$ cat config.mk
export PLATFORM = ihp-sg13g2
export DESIGN_NAME = axi4_lite_regfile
export DESIGN_NICKNAME = d
export VERILOG_FILES = /design/src/rtl/axi4_lite_pkg.sv /design/src/rtl/axi4_lite_chan_fsm.sv /design/src/rtl/axi4_lite_regfile.sv
export SDC_FILE = /design/constraint.sdc
export NUM_CORES = 1
export LEC_CHECK = 0
export BUFFER_PORTS_ARGS = -buffer_cell sg13g2_buf_2
export CORE_MARGIN = 30
export CORE_UTILIZATION = 52
export DETAILED_ROUTE_END_ITERATION = 8
export GPL_ROUTABILITY_DRIVEN = 0
export PLACE_DENSITY_LB_ADDON = 0.05
export SYNTH_ARGS = -nofsm -noshare
export SYNTH_HDL_FRONTEND = slang
export SYNTH_SLANG_ARGS = --single-unit
$ cat constraint.sdc
create_clock -name clk -period 2.07 [get_ports clk]
set_clock_uncertainty 0.05 [all_clocks]
set_input_delay 0.1035 -clock clk [delete_from_list [all_inputs] [get_ports clk]]
set_output_delay 0.1035 -clock clk [all_outputs]
set_load 0.05 [all_outputs]
$ cat src/rtl/axi4_lite_pkg.sv
// Shared types and constants for the AXI4-Lite register-file backend.
package axi4_lite_pkg;

  typedef enum logic [1:0] {
    OKAY   = 2'b00,
    SLVERR = 2'b10
  } resp_t;

  typedef enum logic [1:0] {
    IDLE,
    WAIT,
    DONE
  } chan_state_t;

  localparam logic [7:0]  ID           = 8'd0;
  localparam logic [7:0]  STATUS       = 8'd1;
  localparam logic [7:0]  CYCLES       = 8'd2;
  localparam logic [7:0]  SCRATCH_BASE = 8'd3;
  localparam logic [31:0] ID_VALUE     = 32'hA41E_0001;

  // Word-aligned, inside the 1 KiB window and below the register count.
  function automatic logic addr_in_map(input logic [31:0] addr, input int unsigned num_regs);
    return (addr[1:0] == 2'b00) && (addr[31:10] == 22'd0) &&
           ({24'd0, addr[9:2]} < num_regs);
  endfunction

endpackage

$ cat src/rtl/axi4_lite_chan_fsm.sv
// One request channel: IDLE -> WAIT -> DONE sequencing, request latching,
// done pulse and drop indication for requests arriving while busy.
module axi4_lite_chan_fsm
  import axi4_lite_pkg::*;
#(
  parameter int unsigned WAIT_CYCLES = 0,
  parameter int unsigned PW          = 32
) (
  input  logic          clk,
  input  logic          rst_n,
  input  logic          i_req,
  input  logic [PW-1:0] i_payload,
  output logic [PW-1:0] o_payload,
  output logic          o_commit,
  output logic          o_done,
  output logic          o_drop
);

  localparam bit         NO_WAIT  = (WAIT_CYCLES == 0);
  localparam logic [3:0] CNT_INIT = 4'(NO_WAIT ? 0 : WAIT_CYCLES - 1);

  chan_state_t   r_state;
  logic [3:0]    r_cnt;
  logic [PW-1:0] r_payload;

  // With no wait states the request commits on its own sampling edge, so the
  // live inputs must be presented instead of the not-yet-latched copy.
  assign o_payload = (r_state == IDLE) ? i_payload : r_payload;
  assign o_commit  = rst_n && (((r_state == IDLE) && i_req && NO_WAIT) ||
                               ((r_state == WAIT) && (r_cnt == 4'd0)));
  assign o_drop    = rst_n && i_req && (r_state != IDLE);

  always_ff @(posedge clk) begin
    if (!rst_n) begin
      r_state   <= IDLE;
      r_cnt     <= 4'd0;
      r_payload <= '0;
      o_done    <= 1'b0;
    end else begin
      o_done <= 1'b0;
      case (r_state)
        IDLE: begin
          if (i_req) begin
            r_payload <= i_payload;
            r_cnt     <= CNT_INIT;
            if (NO_WAIT) begin
              r_state <= DONE;
              o_done  <= 1'b1;
            end else begin
              r_state <= WAIT;
            end
          end
        end
        WAIT: begin
          if (r_cnt == 4'd0) begin
            r_state <= DONE;
            o_done  <= 1'b1;
          end else begin
            r_cnt <= r_cnt - 4'd1;
          end
        end
        DONE:    r_state <= IDLE;
        default: r_state <= IDLE;
      endcase
    end
  end

endmodule

$ cat src/rtl/axi4_lite_regfile.sv
// Register-file backend behind axi4_lite_slave: ID, sticky STATUS, free-running
// CYCLES counter and byte-writable scratch registers with independent channels.
module axi4_lite_regfile
  import axi4_lite_pkg::*;
#(
  parameter int unsigned NUM_REGS    = 16,
  parameter int unsigned WAIT_CYCLES = 0
) (
  input  logic        clk,
  input  logic        rst_n,
  input  logic [31:0] slave_waddr,
  input  logic [31:0] slave_wdata,
  input  logic [3:0]  slave_wstrb,
  input  logic        send_slave_write,
  input  logic [31:0] slave_raddr,
  input  logic        send_slave_read,
  output logic [31:0] slave_rdata,
  output logic        slave_write_done,
  output logic        slave_read_done,
  output logic [1:0]  slave_bresp,
  output logic [1:0]  slave_rresp
);

  localparam int unsigned IW = $clog2(NUM_REGS);

  logic [67:0] w_wpay;
  logic [31:0] w_waddr, w_wdata, w_raddr, w_rdval;
  logic [3:0]  w_wstrb;
  logic [7:0]  w_widx, w_ridx;
  logic        w_wcommit, w_rcommit, w_wdrop, w_rdrop, w_werr, w_rerr;
  logic [1:0]  w_clr;

  logic [31:0] r_cycles;
  logic [1:0]  r_status;
  logic [31:0] r_scratch [NUM_REGS];
  logic [31:0] r_rdata;
  resp_t       r_bresp, r_rresp;

  axi4_lite_chan_fsm #(.WAIT_CYCLES(WAIT_CYCLES), .PW(68)) u_wchan (
    .clk       (clk),
    .rst_n     (rst_n),
    .i_req     (send_slave_write),
    .i_payload ({slave_waddr, slave_wdata, slave_wstrb}),
    .o_payload (w_wpay),
    .o_commit  (w_wcommit),
    .o_done    (slave_write_done),
    .o_drop    (w_wdrop)
  );

  axi4_lite_chan_fsm #(.WAIT_CYCLES(WAIT_CYCLES), .PW(32)) u_rchan (
    .clk       (clk),
    .rst_n     (rst_n),
    .i_req     (send_slave_read),
    .i_payload (slave_raddr),
    .o_payload (w_raddr),
    .o_commit  (w_rcommit),
    .o_done    (slave_read_done),
    .o_drop    (w_rdrop)
  );

  assign w_waddr = w_wpay[67:36];
  assign w_wdata = w_wpay[35:4];
  assign w_wstrb = w_wpay[3:0];
  assign w_widx  = w_waddr[9:2];
  assign w_ridx  = w_raddr[9:2];

  assign w_werr = !addr_in_map(w_waddr, NUM_REGS) || (w_widx == ID) || (w_widx == CYCLES);
  assign w_rerr = !addr_in_map(w_raddr, NUM_REGS);

  assign w_clr = (w_wcommit && !w_werr && (w_widx == STATUS) && w_wstrb[0]) ?
                 w_wdata[1:0] : 2'b00;

  always_comb begin
    w_rdval = 32'd0;
    if (!w_rerr) begin
      case (w_ridx)
        ID:      w_rdval = ID_VALUE;
        STATUS:  w_rdval = {30'd0, r_status};
        CYCLES:  w_rdval = r_cycles;
        default: w_rdval = r_scratch[w_ridx[IW-1:0]];
      endcase
    end
  end

  // Drop flags are OR-ed in after the clear so a same-edge set wins.
  always_ff @(posedge clk) begin
    if (!rst_n) begin
      r_cycles  <= 32'd0;
      r_status  <= 2'b00;
      r_scratch <= '{default: '0};
    end else begin
      r_cycles <= r_cycles + 32'd1;
      r_status <= (r_status & ~w_clr) | {w_rdrop, w_wdrop};
      if (w_wcommit && !w_werr && (w_widx != STATUS)) begin
        for (int b = 0; b < 4; b++) begin
          if (w_wstrb[b]) r_scratch[w_widx[IW-1:0]][8*b +: 8] <= w_wdata[8*b +: 8];
        end
      end
    end
  end

  always_ff @(posedge clk) begin
    if (!rst_n) begin
      r_rdata <= 32'd0;
      r_bresp <= OKAY;
      r_rresp <= OKAY;
    end else begin
      if (w_wcommit) r_bresp <= w_werr ? SLVERR : OKAY;
      if (w_rcommit) begin
        r_rresp <= w_rerr ? SLVERR : OKAY;
        r_rdata <= w_rdval;
      end
    end
  end

  assign slave_rdata = r_rdata;
  assign slave_bresp = r_bresp;
  assign slave_rresp = r_rresp;

endmodule

$ cat ihp-sg13g2_excerpts/config.mk
# Excerpt of ihp-sg13g2/config.mk
# The design's config.mk overrides what is set with ?=.
export DONT_USE_CELLS += \
sg13g2_lgcp_1 \
sg13g2_sighold \
sg13g2_slgcp_1 \
sg13g2_dfrbp_2
export IO_PLACER_V ?= Metal2
export IO_PLACER_H ?= Metal3
export CORE_MARGIN ?= 17.5
export PLACE_DENSITY ?= 0.65
export MIN_ROUTING_LAYER    ?= Metal2
export MAX_ROUTING_LAYER    ?= Metal5
$ cat ihp-sg13g2_excerpts/tech.lef
# Excerpt of ihp-sg13g2/lef/sg13g2_tech.lef
LAYER Metal1
  TYPE ROUTING ;
  DIRECTION HORIZONTAL ;
  PITCH 0.42 ;
  WIDTH 0.16 ;
END Metal1
LAYER Metal2
  TYPE ROUTING ;
  DIRECTION VERTICAL ;
  PITCH 0.48 ;
  WIDTH 0.20 ;
END Metal2
LAYER Metal3
  TYPE ROUTING ;
  DIRECTION HORIZONTAL ;
  PITCH 0.42 ;
  WIDTH 0.20 ;
END Metal3
LAYER Metal4
  TYPE ROUTING ;
  DIRECTION VERTICAL ;
  PITCH 0.48 ;
  WIDTH 0.20 ;
END Metal4
LAYER Metal5
  TYPE ROUTING ;
  DIRECTION HORIZONTAL ;
  PITCH 0.42 ;
  WIDTH 0.20 ;
END Metal5
# Excerpt of ihp-sg13g2/lef/sg13g2_stdcell.lef
SITE CoreSite
  CLASS CORE ;
  SIZE 0.48 BY 3.78 ;
END CoreSite
$ cat ihp-sg13g2_excerpts/setRC.tcl
# Excerpt of ihp-sg13g2/setRC.tcl
# kohm/um and pF/um, for estimates until the routed wires are extracted.
set_layer_rc -layer Metal2 -resistance 2.53519E-03 -capacitance 1.69121E-04
set_layer_rc -layer Metal3 -resistance 1.54329E-03 -capacitance 1.82832E-04
set_layer_rc -layer Metal4 -resistance 6.31424E-04 -capacitance 1.66454E-04
set_layer_rc -layer Metal5 -resistance 6.84051E-04 -capacitance 8.57431E-05
set_wire_rc -signal -resistance 2.07259E-03 -capacitance 1.73072E-04
set_wire_rc -clock -resistance 2.48603E-03 -capacitance 1.44812E-04
$ cat ihp-sg13g2_excerpts/cells.lib
/* Parts of the Liberty data used for synthesis and timing (excerpt, values as in the source).
   Cells: for some kinds of gate, the type with the most instances after synthesis of the first run.
   Some cells of the worst setup path after synthesis of the first run are included. Some of that
   path's arcs have their delay table, in full. Where several tables fit an arc's edges, the slowest
   sets its delay; tables that set no delay on this path are left out. Further tables are examples,
   with their first few index points only. Everything else is left out. */
/* ihp-sg13g2/lib/sg13g2_stdcell_typ_1p20V_25C.lib */
library (sg13g2_stdcell_typ_1p20V_25C) {
  delay_model : table_lookup;
  capacitive_load_unit (1,pf);
  leakage_power_unit : "1pW";
  time_unit : "1ns";
  voltage_unit : "1V";
  input_threshold_pct_fall : 50;
  input_threshold_pct_rise : 50;
  nom_temperature : 25;
  nom_voltage : 1.2;
  output_threshold_pct_fall : 50;
  output_threshold_pct_rise : 50;
  slew_lower_threshold_pct_fall : 20;
  slew_lower_threshold_pct_rise : 20;
  slew_upper_threshold_pct_fall : 80;
  slew_upper_threshold_pct_rise : 80;
  operating_conditions (sg13g2_stdcell_typ_1p20V_25C) {
    process : 1;
    temperature : 25;
    voltage : 1.2;
  }
  lu_table_template (TIMING_DELAY_7x7ds1) {
    variable_1 : input_net_transition;
    variable_2 : total_output_net_capacitance;
  }
  power_lut_template (passive_POWER_7x1ds1) {
    variable_1 : input_transition_time;
  }
  cell (sg13g2_a221oi_1) {
    area : 14.5152;
    pin (Y) {
      direction : "output";
      function : "!((A1*A2)+(B1*B2)+C1)";
      timing () {
        related_pin : "A2";
        timing_sense : negative_unate;
        timing_type : combinational;
        when : "(A1 * B1 * !B2 * !C1)";
        cell_rise (TIMING_DELAY_7x7ds1) {
          index_1 ("0.0186, 0.0966, 0.174, 0.3294, 0.6408, 1.263, 2.5074");
          index_2 ("0.001, 0.0234, 0.039, 0.0648, 0.108, 0.18, 0.3");
          values ( \
            "0.118621, 0.318279, 0.455509, 0.682144, 1.06126, 1.69295, 2.74547", \
            "0.148888, 0.349803, 0.48724, 0.714417, 1.09371, 1.72585, 2.77782", \
            "0.16945, 0.373222, 0.510878, 0.738071, 1.11769, 1.74922, 2.80309", \
            "0.200227, 0.415539, 0.554807, 0.782205, 1.16219, 1.79458, 2.84683", \
            "0.241427, 0.486626, 0.633852, 0.867223, 1.24912, 1.88153, 2.93511", \
            "0.2868, 0.592015, 0.759565, 1.01333, 1.41199, 2.05194, 3.10514", \
            "0.339234, 0.742133, 0.949066, 1.24206, 1.68704, 2.36914, 3.44898" \
          );
        }
      }
    }
    pin (A1) {
      direction : "input";
      capacitance : 0.00296655;
    }
    pin (A2) {
      direction : "input";
      capacitance : 0.00300247;
    }
    pin (B1) {
      direction : "input";
      capacitance : 0.00292453;
    }
    pin (B2) {
      direction : "input";
      capacitance : 0.00302059;
    }
    pin (C1) {
      direction : "input";
      capacitance : 0.0028559;
    }
  }
  cell (sg13g2_buf_16) {
    area : 45.36;
    pin (X) {
      direction : "output";
      function : "A";
      timing () {
        related_pin : "A";
        timing_sense : positive_unate;
        timing_type : combinational;
        cell_fall (TIMING_DELAY_7x7ds1) {
          index_1 ("0.0186, 0.0966, 0.174, 0.3294, 0.6408, 1.263, 2.5074");
          index_2 ("0.001, 0.3744, 0.624, 1.0368, 1.728, 2.88, 4.8");
          values ( \
            "0.0631229, 0.12956, 0.165312, 0.223308, 0.320019, 0.480939, 0.749005", \
            "0.100157, 0.167888, 0.203552, 0.261638, 0.358405, 0.519348, 0.78702", \
            "0.124746, 0.194519, 0.230303, 0.288416, 0.385101, 0.546034, 0.813954", \
            "0.160312, 0.234926, 0.270804, 0.328902, 0.425571, 0.586231, 0.854067", \
            "0.208986, 0.292811, 0.329244, 0.386726, 0.482565, 0.643289, 0.910704", \
            "0.26891, 0.367907, 0.406347, 0.464199, 0.560185, 0.719694, 0.985989", \
            "0.346639, 0.465055, 0.50836, 0.569306, 0.66554, 0.826143, 1.0922" \
          );
        }
      }
    }
    pin (A) {
      direction : "input";
      capacitance : 0.0170499;
    }
  }
  cell (sg13g2_dfrbpq_1) {
    area : 48.9888;
    cell_leakage_power : 510.516;
    pin (Q) {
      direction : "output";
      function : "IQ";
    }
    pin (CLK) {
      direction : "input";
      capacitance : 0.00276968;
      internal_power () {
        rise_power (passive_POWER_7x1ds1) {
          index_1 ("0.0186, 0.0966");
          values ( \
            "0.0110468, 0.0106605" \
          );
        }
      }
    }
    pin (D) {
      direction : "input";
      capacitance : 0.00141962;
    }
    pin (RESET_B) {
      direction : "input";
      capacitance : 0.00508666;
    }
    ff (IQ,IQN) {
      clear : "RESET_B'";
      clocked_on : "CLK";
      next_state : "D";
    }
  }
  cell (sg13g2_nand3_1) {
    area : 9.072;
    cell_leakage_power : 87.1848;
    pin (Y) {
      direction : "output";
      function : "!(A*B*C)";
    }
    pin (A) {
      direction : "input";
      capacitance : 0.00287977;
    }
    pin (B) {
      direction : "input";
      capacitance : 0.00300949;
    }
    pin (C) {
      direction : "input";
      capacitance : 0.00297917;
    }
  }
  cell (sg13g2_o21ai_1) {
    area : 9.072;
    cell_leakage_power : 126.64;
    pin (Y) {
      direction : "output";
      function : "!((A1+A2)*B1)";
      timing () {
        related_pin : "A1";
        timing_sense : negative_unate;
        timing_type : combinational;
        cell_rise (TIMING_DELAY_7x7ds1) {
          index_1 ("0.0186, 0.0966, 0.174, 0.3294, 0.6408, 1.263, 2.5074");
          index_2 ("0.001, 0.0234, 0.039, 0.0648, 0.108, 0.18, 0.3");
          values ( \
            "0.0668415, 0.223627, 0.330984, 0.508018, 0.804765, 1.29807, 2.12143", \
            "0.0953483, 0.256032, 0.363672, 0.540956, 0.837477, 1.33134, 2.15476", \
            "0.113884, 0.283765, 0.391799, 0.569293, 0.86581, 1.36012, 2.18272", \
            "0.14018, 0.334521, 0.447091, 0.626565, 0.923634, 1.41808, 2.24234", \
            "0.177062, 0.419033, 0.545726, 0.737104, 1.04045, 1.5361, 2.35958", \
            "0.230108, 0.545586, 0.69841, 0.92049, 1.25197, 1.76604, 2.59242", \
            "0.311662, 0.729801, 0.929623, 1.20332, 1.59581, 2.17108, 3.04503" \
          );
        }
      }
    }
    pin (A1) {
      direction : "input";
      capacitance : 0.00337155;
    }
    pin (A2) {
      direction : "input";
      capacitance : 0.0033406;
    }
    pin (B1) {
      direction : "input";
      capacitance : 0.00320963;
    }
  }
}
# --- Cells and area after synthesis of the first run, for the excerpt's cell types ---
synth_cell_usage:
  columns: ["cell_type", "n", "total_area_um2"]
  rows:
  - ["dfrbpq_1", 582, 28511.5]
  - ["nand3_1", 347, 3148.0]
  - ["o21ai_1", 330, 2993.8]
  - ["a221oi_1", 93, 1349.9]
  - ["buf_16", 2, 90.7]
  - ["types not in the excerpt (29)", 1527, 17197.8]
  - ["all cells", 2881, 53291.7]

# --- Worst setup path after synthesis of the first run, arc by arc ---
# OpenSTA, ideal clock, no wires.
synth_launch:
  kind: "flip-flop to flip-flop"
  launch_clk_at_ns: 0.0000
synth_path_arcs:
  columns: ["cell_type", "arc", "edge_in_out", "input_transition_ns", "load_pF", "arc_delay_ns", "t_out_ns"]
  rows:
  - ["dfrbpq_1", "CLK->Q", "rise->fall", 0.0000, 0.0168, 0.1839, 0.1839]
  - ["buf_16", "A->X", "fall->fall", 0.0597, 0.0350, 0.0887, 0.2726]
  - ["nor4_2", "A->Y", "fall->rise", 0.0239, 0.0031, 0.1256, 0.3982]
  - ["nand4_1", "B->Y", "rise->fall", 0.0891, 0.0088, 0.1582, 0.5564]
  - ["a221oi_1", "A2->Y", "fall->rise", 0.1369, 0.0039, 0.1854, 0.7419]
  - ["buf_4", "A->X", "rise->rise", 0.1214, 0.0317, 0.1478, 0.8896]
  - ["buf_16", "A->X", "rise->rise", 0.0519, 0.0312, 0.0781, 0.9677]
  - ["nand4_1", "D->Y", "rise->fall", 0.0233, 0.0066, 0.1293, 1.0970]
  - ["nand2b_1", "A_N->Y", "fall->fall", 0.1128, 0.0036, 0.1100, 1.2071]
  - ["buf_4", "A->X", "fall->fall", 0.0389, 0.0256, 0.0893, 1.2964]
  - ["o21ai_1", "A1->Y", "fall->rise", 0.0349, 0.0014, 0.0757, 1.3721]
synth_path_end:
  arrival_ns: 1.3721
  required_ns: 1.8897
  slack_ns: 0.5176

==> impl_metrics.json, run 1 <==
{
  "status": "finished, violations left",
  "failed_checks": "fanout limit",
  "crit_arrival_ps": 2150,
  "hold_start": "slave_raddr[26]",
  "placedCellCount": 3671,
  "rrSetupSlack_ps": 110,
  "setup.worst_path.class": "in2reg",
  "maxCapViolations": 0,
  "metal2Wirelength_mm": 56.2,
  "grt_first_pass_wirelength_mm": 176,
  "cts_tree": "built",
  "grt.total_usage": 0.104,
  "start_util": 0.525,
  "drt_first_pass_iters": 5,
  "io-pin-count": 142,
  "n_fill_cell": 4918,
  "drt_iter0_markers": 1165,
  "drv_fanout": 1,
  "p_leak_nw": 2670,
  "remaining_drc_errors": 0,
  "final_nets": 3980,
  "antenna_found_initial": 0,
  "synth_cells": 2881,
  "hold_class": "in2reg",
  "cp_max_fo": 8,
  "viasPerCell": 6.04,
  "wl_metal3_mm": 57.8,
  "numCtsBuffers": 90,
  "grt_max_degree": 17,
  "netlist_area_um2": 53300,
  "syn2layout_area_growth_pct": 22.8,
  "clock_latency_ps": 340,
  "min_period_over_period": 0.966,
  "numClockSinks": 582,
  "slew_viol_final": 0,
  "wl_mm": 117,
  "hold_viol": 0,
  "wire_per_inst_um": 30.0,
  "vias": 23500,
  "fmax_mhz": 500,
  "synthDominantCellAreaShare": 0.535,
  "avgSynthCellArea_um2": 18.5,
  "yosys_register_bits": 582,
  "hold_path_depth": 6,
  "synth_area_leaders": "dfrbpq_1 (54%), nand3_1 (5.9%), mux4_1 (5.9%)",
  "final_cell_area_um2": 65400,
  "core_area_um2": 102000,
  "port_buffers": 139,
  "setup_viol": 0,
  "dp_hpwl_mm": 92.7,
  "worstSetupStartpointType": "input pin",
  "end_kind": "register",
  "power_per_cell_area_nw_per_um2": 416,
  "grt_pass1_vias": 24400,
  "timing.rr.start": "u_wchan.r_state[1]",
  "slew_headroom": 0.834,
  "stdcell_count": 3882,
  "ys_types": 34,
  "seq_area_frac_synth": 0.535,
  "antenna_cells": 0,
  "dieHeight_um": 380,
  "cts_max_path_buffers": 3,
  "period_needed_ps": 2000,
  "top_layer": "Metal5",
  "overflow": 0,
  "r2r_cells": 12,
  "cts-root-buf": "buf_16",
  "tightest_slew_ps": 415,
  "yosysTopAreaCell": "dfrbpq_1",
  "required_ps": 2220,
  "die-area_um2": 145000,
  "place_area_um2": 59300,
  "htreeDepth": 4,
  "row_count": 84,
  "clk_pin_slew_ps": 20,
  "irDropWorstVdd_mv": 6.58,
  "routed-wl-metal4_mm": 2.49,
  "min_to": "slave_rdata[6]",
  "detail-route-antenna-nets": 0,
  "reg2reg_to": "r_scratch[122]",
  "die_x_um": 380,
  "taps": 0,
  "drive_gt1_frac": 0.0969,
  "ys_warn_count": 1
}
-- metal layers --
metal   vias to the layer above  global-route usage
Metal1                    12200                   -
Metal3                      476               0.188
Metal5                        -                   0
Metal4                       12             0.00132
Metal2                    10800               0.230
-- stage by stage --
step	power (mW)	hold WS (ps)	utilization	setup slack [ps]	setup TNS (ps)
global route	27.8	83.4	0.645	-28.3	-91.3
finish	27.2	139	0.645	69.5	0
CTS	27.2	58.0	0.643	21.6	0
global placement	16.9	225	0.584	10.7	0
floorplan	16.5	158	-	518	0
detailed placement	16.9	229	0.584	20.3	0
-- sequential cells by signal, indices dropped and copies added (netlist names) --
signal and cells:
r_cycles 32, r_scratch 416, r_status 2, slave_bresp 1, slave_rdata 32, slave_rresp 1, u_rchan.o_done 1, u_rchan.r_payload 26
u_rchan.r_state 1, u_wchan.o_done 1, u_wchan.r_payload 68, u_wchan.r_state 1
-- power by group --
group	total (mW)	internal (mW)	switching, mW
combinational	1.55	0.694	0.855
clock	10.2	6.80	3.44
sequential	15.4	15.4	0.0455
-- final cells by class --
| class | instances | area, µm² | area share |
|---|---|---|---|
| multi-input combinational | 1912 | 21400 | 0.328 |
| clock inverter | 1 | 7.26 | 0.000111 |
| sequential | 582 | 28500 | 0.436 |
| clock buffer | 97 | 4400 | 0.0672 |
| timing repair buffer | 684 | 6720 | 0.103 |
| tie | 584 | 4240 | 0.0648 |
| inverter | 22 | 120 | 0.00183 |
-- Yosys cell counts --
| library cell | instances |
|---|---|
| nand2b_1 | 93 |
| buf_16 | 2 |
| nor4_2 | 2 |
| o21ai_1 | 330 |
| inv_1 | 22 |
| and2_1 | 130 |
| buf_8 | 2 |
| buf_1 | 212 |
| tiehi | 1 |
| nand4_1 | 57 |
| or4_1 | 2 |
| dfrbpq_1 | 582 |
| a221oi_1 | 93 |
| and3_1 | 1 |
| or2_1 | 10 |
| nor3_1 | 25 |
| nor2b_1 | 57 |
| buf_2 | 106 |
| nand2_1 | 251 |
| nor4_1 | 24 |
| a21oi_1 | 120 |
| a21o_1 | 3 |
| mux2_1 | 139 |
| xor2_1 | 7 |
| nand3_1 | 347 |
| nor2_1 | 71 |
| mux4_1 | 82 |
| nand2_2 | 2 |
| nand3b_1 | 6 |
| tielo | 1 |
| buf_4 | 41 |
| a22oi_1 | 23 |
| xnor2_1 | 24 |
| and4_1 | 13 |
-- layout by cell type (no fill, tap or decap), types with 24 or more instances in the layout --
| cell | count |
|---|---|
| and2_1 | 130 |
| buf_1 | 318 |
| nand2b_1 | 92 |
| nor3_1 | 24 |
| buf_4 | 32 |
| tiehi | 582 |
| nand2_1 | 250 |
| xnor2_1 | 24 |
| dfrbpq_1 | 581 |
| buf_2 | 222 |
| nor2_1 | 71 |
| nor2b_1 | 57 |
| a21oi_1 | 119 |
| a221oi_1 | 93 |
| o21ai_1 | 330 |
| nand3_1 | 347 |
| nor4_1 | 24 |
| nand4_1 | 57 |
| mux2_1 | 139 |
| mux4_1 | 82 |
| buf_16 | 97 |
| dlygate4sd3_1 | 97 |
-- critical path, cell delays in order --
cell and delay (ps):
dlygate4sd3_1 370, buf_2 90, nor4_1 220, nand4_1 150, buf_1 140, a221oi_1 170
buf_2 150, buf_1 90, buf_1 80, nand4_1 190, nand2b_1 140, buf_2 160
o21ai_1 100
-- how the worst max path moves through the flow --
| stage | start | endpoint | slack [ps] | cells past startpoint |
|---|---|---|---|---|
| after floorplan | u_wchan.r_state[1] | r_scratch[378] | 520 | 10 |
| after global placement | slave_waddr[31] | r_scratch[174] | 10 | 10 |
| after detailed placement | u_wchan.r_state[1] | r_scratch[112] | 20 | 12 |
| after CTS | u_wchan.r_state[1] | r_scratch[240] | 20 | 12 |
| after global routing | u_wchan.r_state[1] | r_scratch[122] | -30 | 12 |
| final | slave_waddr[20] | r_scratch[122] | 70 | 13 |
-- cells by family after synthesis --
kind of cell,Yosys count,synth area share
AND/OR/NAND/NOR,1091,0.180
other,2,0.000272
AO/OA/AOI/OAI,569,0.107
flip-flops,582,0.535
multiplexers,221,0.106
buffers and inverters,385,0.0629
XOR/XNOR,31,0.00844
-- what timing repair did --
action                                 CTS  global route
setup buffers                            0            16
endpoints found under the hold margin   98             0
hold buffers                            97             0
gates resized for setup                  0            12
setup endpoints to repair                0           184
(Power assumes the default switching activity.)
==> run 2, diff against run 1 <==
--- a/config.mk
+++ b/config.mk
@@ -7,7 +7,7 @@
 export LEC_CHECK = 0
 export BUFFER_PORTS_ARGS = -buffer_cell sg13g2_buf_2
 export CORE_MARGIN = 30
-export CORE_UTILIZATION = 52
+export CORE_UTILIZATION = 64
 export DETAILED_ROUTE_END_ITERATION = 8
 export GPL_ROUTABILITY_DRIVEN = 0
 export PLACE_DENSITY_LB_ADDON = 0.05
==> constraint.sdc (replaced) <==
create_clock -name clk -period 2.4 [get_ports clk]
set_clock_uncertainty 0.05 [all_clocks]
set_input_delay 0.12 -clock clk [delete_from_list [all_inputs] [get_ports clk]]
set_output_delay 0.12 -clock clk [all_outputs]
set_load 0.05 [all_outputs]
==> run 2 against run 1 <==
  * The run still ends with fanout limit unresolved
  * Sequential power fell by 14%
  * Register-to-register slack improved by 70 ps
  * Via count rose by 3.2%
  * Non-clock buffer count fell by 58
  * Final area fell by 1.4%
  * Global-route usage rose by 1.8 points
==> impl_metrics.json, run 2 (synthesized netlist as in run 1, its figures left out) <==
{
  "grt_pass1_vias": 24300,
  "cts_max_path_buffers": 3,
  "switchingPower_mw": 3.67,
  "vias": 24200,
  "clock_latency_ps": 330,
  "routed-wl-metal4_mm": 4.67,
  "fmax_mhz": 450,
  "setup_tns_ps": 0,
  "largest_register_ffs": 416,
  "worstSetupStartpointType": "register",
  "dieHeight_um": 349,
  "wire_per_inst_um": 30.1,
  "io-pin-count": 142,
  "fin_hold_ws_ps": 50.7,
  "setup.worst_path.class": "reg2reg",
  "taps": 0,
  "top_register": "r_scratch",
  "final_core_util": 0.780,
  "tightest_slew_ps": 629,
  "numCtsBuffers": 90,
  "wl_mm": 115,
  "mostFrequentLayoutCells": "dfrbpq_1 (582), tiehi (582), buf_1 (351)",
  "min_period_over_period": 0.926,
  "end_kind": "register",
  "hold_class": "in2reg",
  "drv_fanout": 1,
  "p_leak_nw": 1590,
  "cp_max_fo": 8,
  "syn2layout_area_growth_pct": 21.1,
  "viasPerCell": 6.33,
  "antenna_cells": 0,
  "metal2Wirelength_mm": 55.9,
  "rsz0062_at_grt": "no",
  "total_power_mw": 23.4,
  "status": "finished, violations left",
  "power.share.clock": 0.375,
  "port_buffers": 139,
  "top_layer": "Metal5",
  "start_util": 0.644,
  "period_needed_ps": 2220,
  "drive_gt1_frac": 0.0740,
  "hold_viol": 0,
  "drt_first_pass_iters": 5,
  "cts-root-buf": "buf_16",
  "drt_iter0_markers": 1599,
  "power_per_cell_area_nw_per_um2": 362,
  "die-area_um2": 121000,
  "required_ps": 2530,
  "p_comb_frac": 0.056,
  "n_fill_cell": 3175,
  "top_regs": "r_scratch: 416 flops, u_wchan.r_payload: 68 flops",
  "maxCapViolations": 0,
  "crit_arrival_ps": 2350,
  "setup_viol": 0,
  "die_x_um": 349,
  "grt_first_pass_wirelength_mm": 176,
  "clk_pin_slew_ps": 20,
  "htreeDepth": 4,
  "final_nets": 3922,
  "slew_viol_final": 0,
  "detail-route-antenna-nets": 0,
  "overflow": 0,
  "irDropWorstVdd_mv": 14.4,
  "wl_metal3_mm": 54.4,
  "remaining_drc_errors": 0,
  "row_count": 76,
  "grt.total_usage": 0.122,
  "numClockSinks": 582,
  "core_area_um2": 82700,
  "dp_hpwl_mm": 89.4,
  "intPower_mw": 19.7,
  "cts_tree": "built",
  "grt_max_degree": 17,
  "netSwitchingFraction": 0.157,
  "seqPwrFrac": 0.569,
  "failed_checks": "fanout limit",
  "antenna_found_initial": 0,
  "slew_headroom": 0.749
}
## run 2: worst max-delay path, cell delays in order, from the launching register on
cell      delay, ps
dfrbpq_1        240
buf_1           180
buf_1           190
nor2b_1         160
nand2_1         160
a21oi_1         350
nand4_1         430
buf_4           190
o21ai_1         120
## run 2: power groups by stage
stage                     logic [mW]  clock network [mW]  registers, mW
after floorplan                0.848                   0           13.4
after global placement          1.14                   0           13.4
after detailed placement        1.16                   0           13.4
after CTS                       1.26                8.79           13.3
after global routing            1.40                9.11           13.3
final                           1.31                8.76           13.3
## run 2: final timing paths
| kind | depth (start not counted) | slack, ps | endpoint | startpoint |
|---|---|---|---|---|
| max | 8 | 180 | r_scratch[36] | u_wchan.r_state[1] |
| min | 4 | 50 | u_wchan.r_payload[41] | slave_waddr[5] |
| max reg2reg | 8 | 180 | r_scratch[36] | u_wchan.r_state[1] |
| min reg2reg | 2 | 230 | r_scratch[99] | r_scratch[99] |
## run 2: layout make-up
| type | instances | area, µm² | area share |
|---|---|---|---|
| clock inverter | 1 | 7.26 | 0.000112 |
| multi-input combinational | 1912 | 21400 | 0.332 |
| inverter | 22 | 120 | 0.00186 |
| timing repair buffer | 626 | 5830 | 0.0903 |
| tie | 584 | 4240 | 0.0657 |
| sequential | 582 | 28500 | 0.442 |
| clock buffer | 97 | 4400 | 0.0682 |
## run 2: layer usage
metal / up-vias / track usage
Metal1: 12100 / -
Metal2: 11300 / 0.286
Metal3: 845 / 0.206
Metal4: 18 / 0.00132
Metal5: - / 0
## run 2: stage by stage
stage	setup WS, ps	cell area, µm²	std cells
2_1_floorplan	848	57500	3463
3_5_place_dp	89.8	58500	3629
4_1_cts	84.7	64500	3823
3_3_place_gp	216	58500	3629
6_report	178	64500	3824
5_1_grt	7.66	64500	3824
## run 2: repair_timing
action,in CTS,in global routing
endpoints found under the setup margin,0,87
resized for setup,0,2
setup buffers,0,1
hold buffers,96,0
hold endpoints to repair,97,0
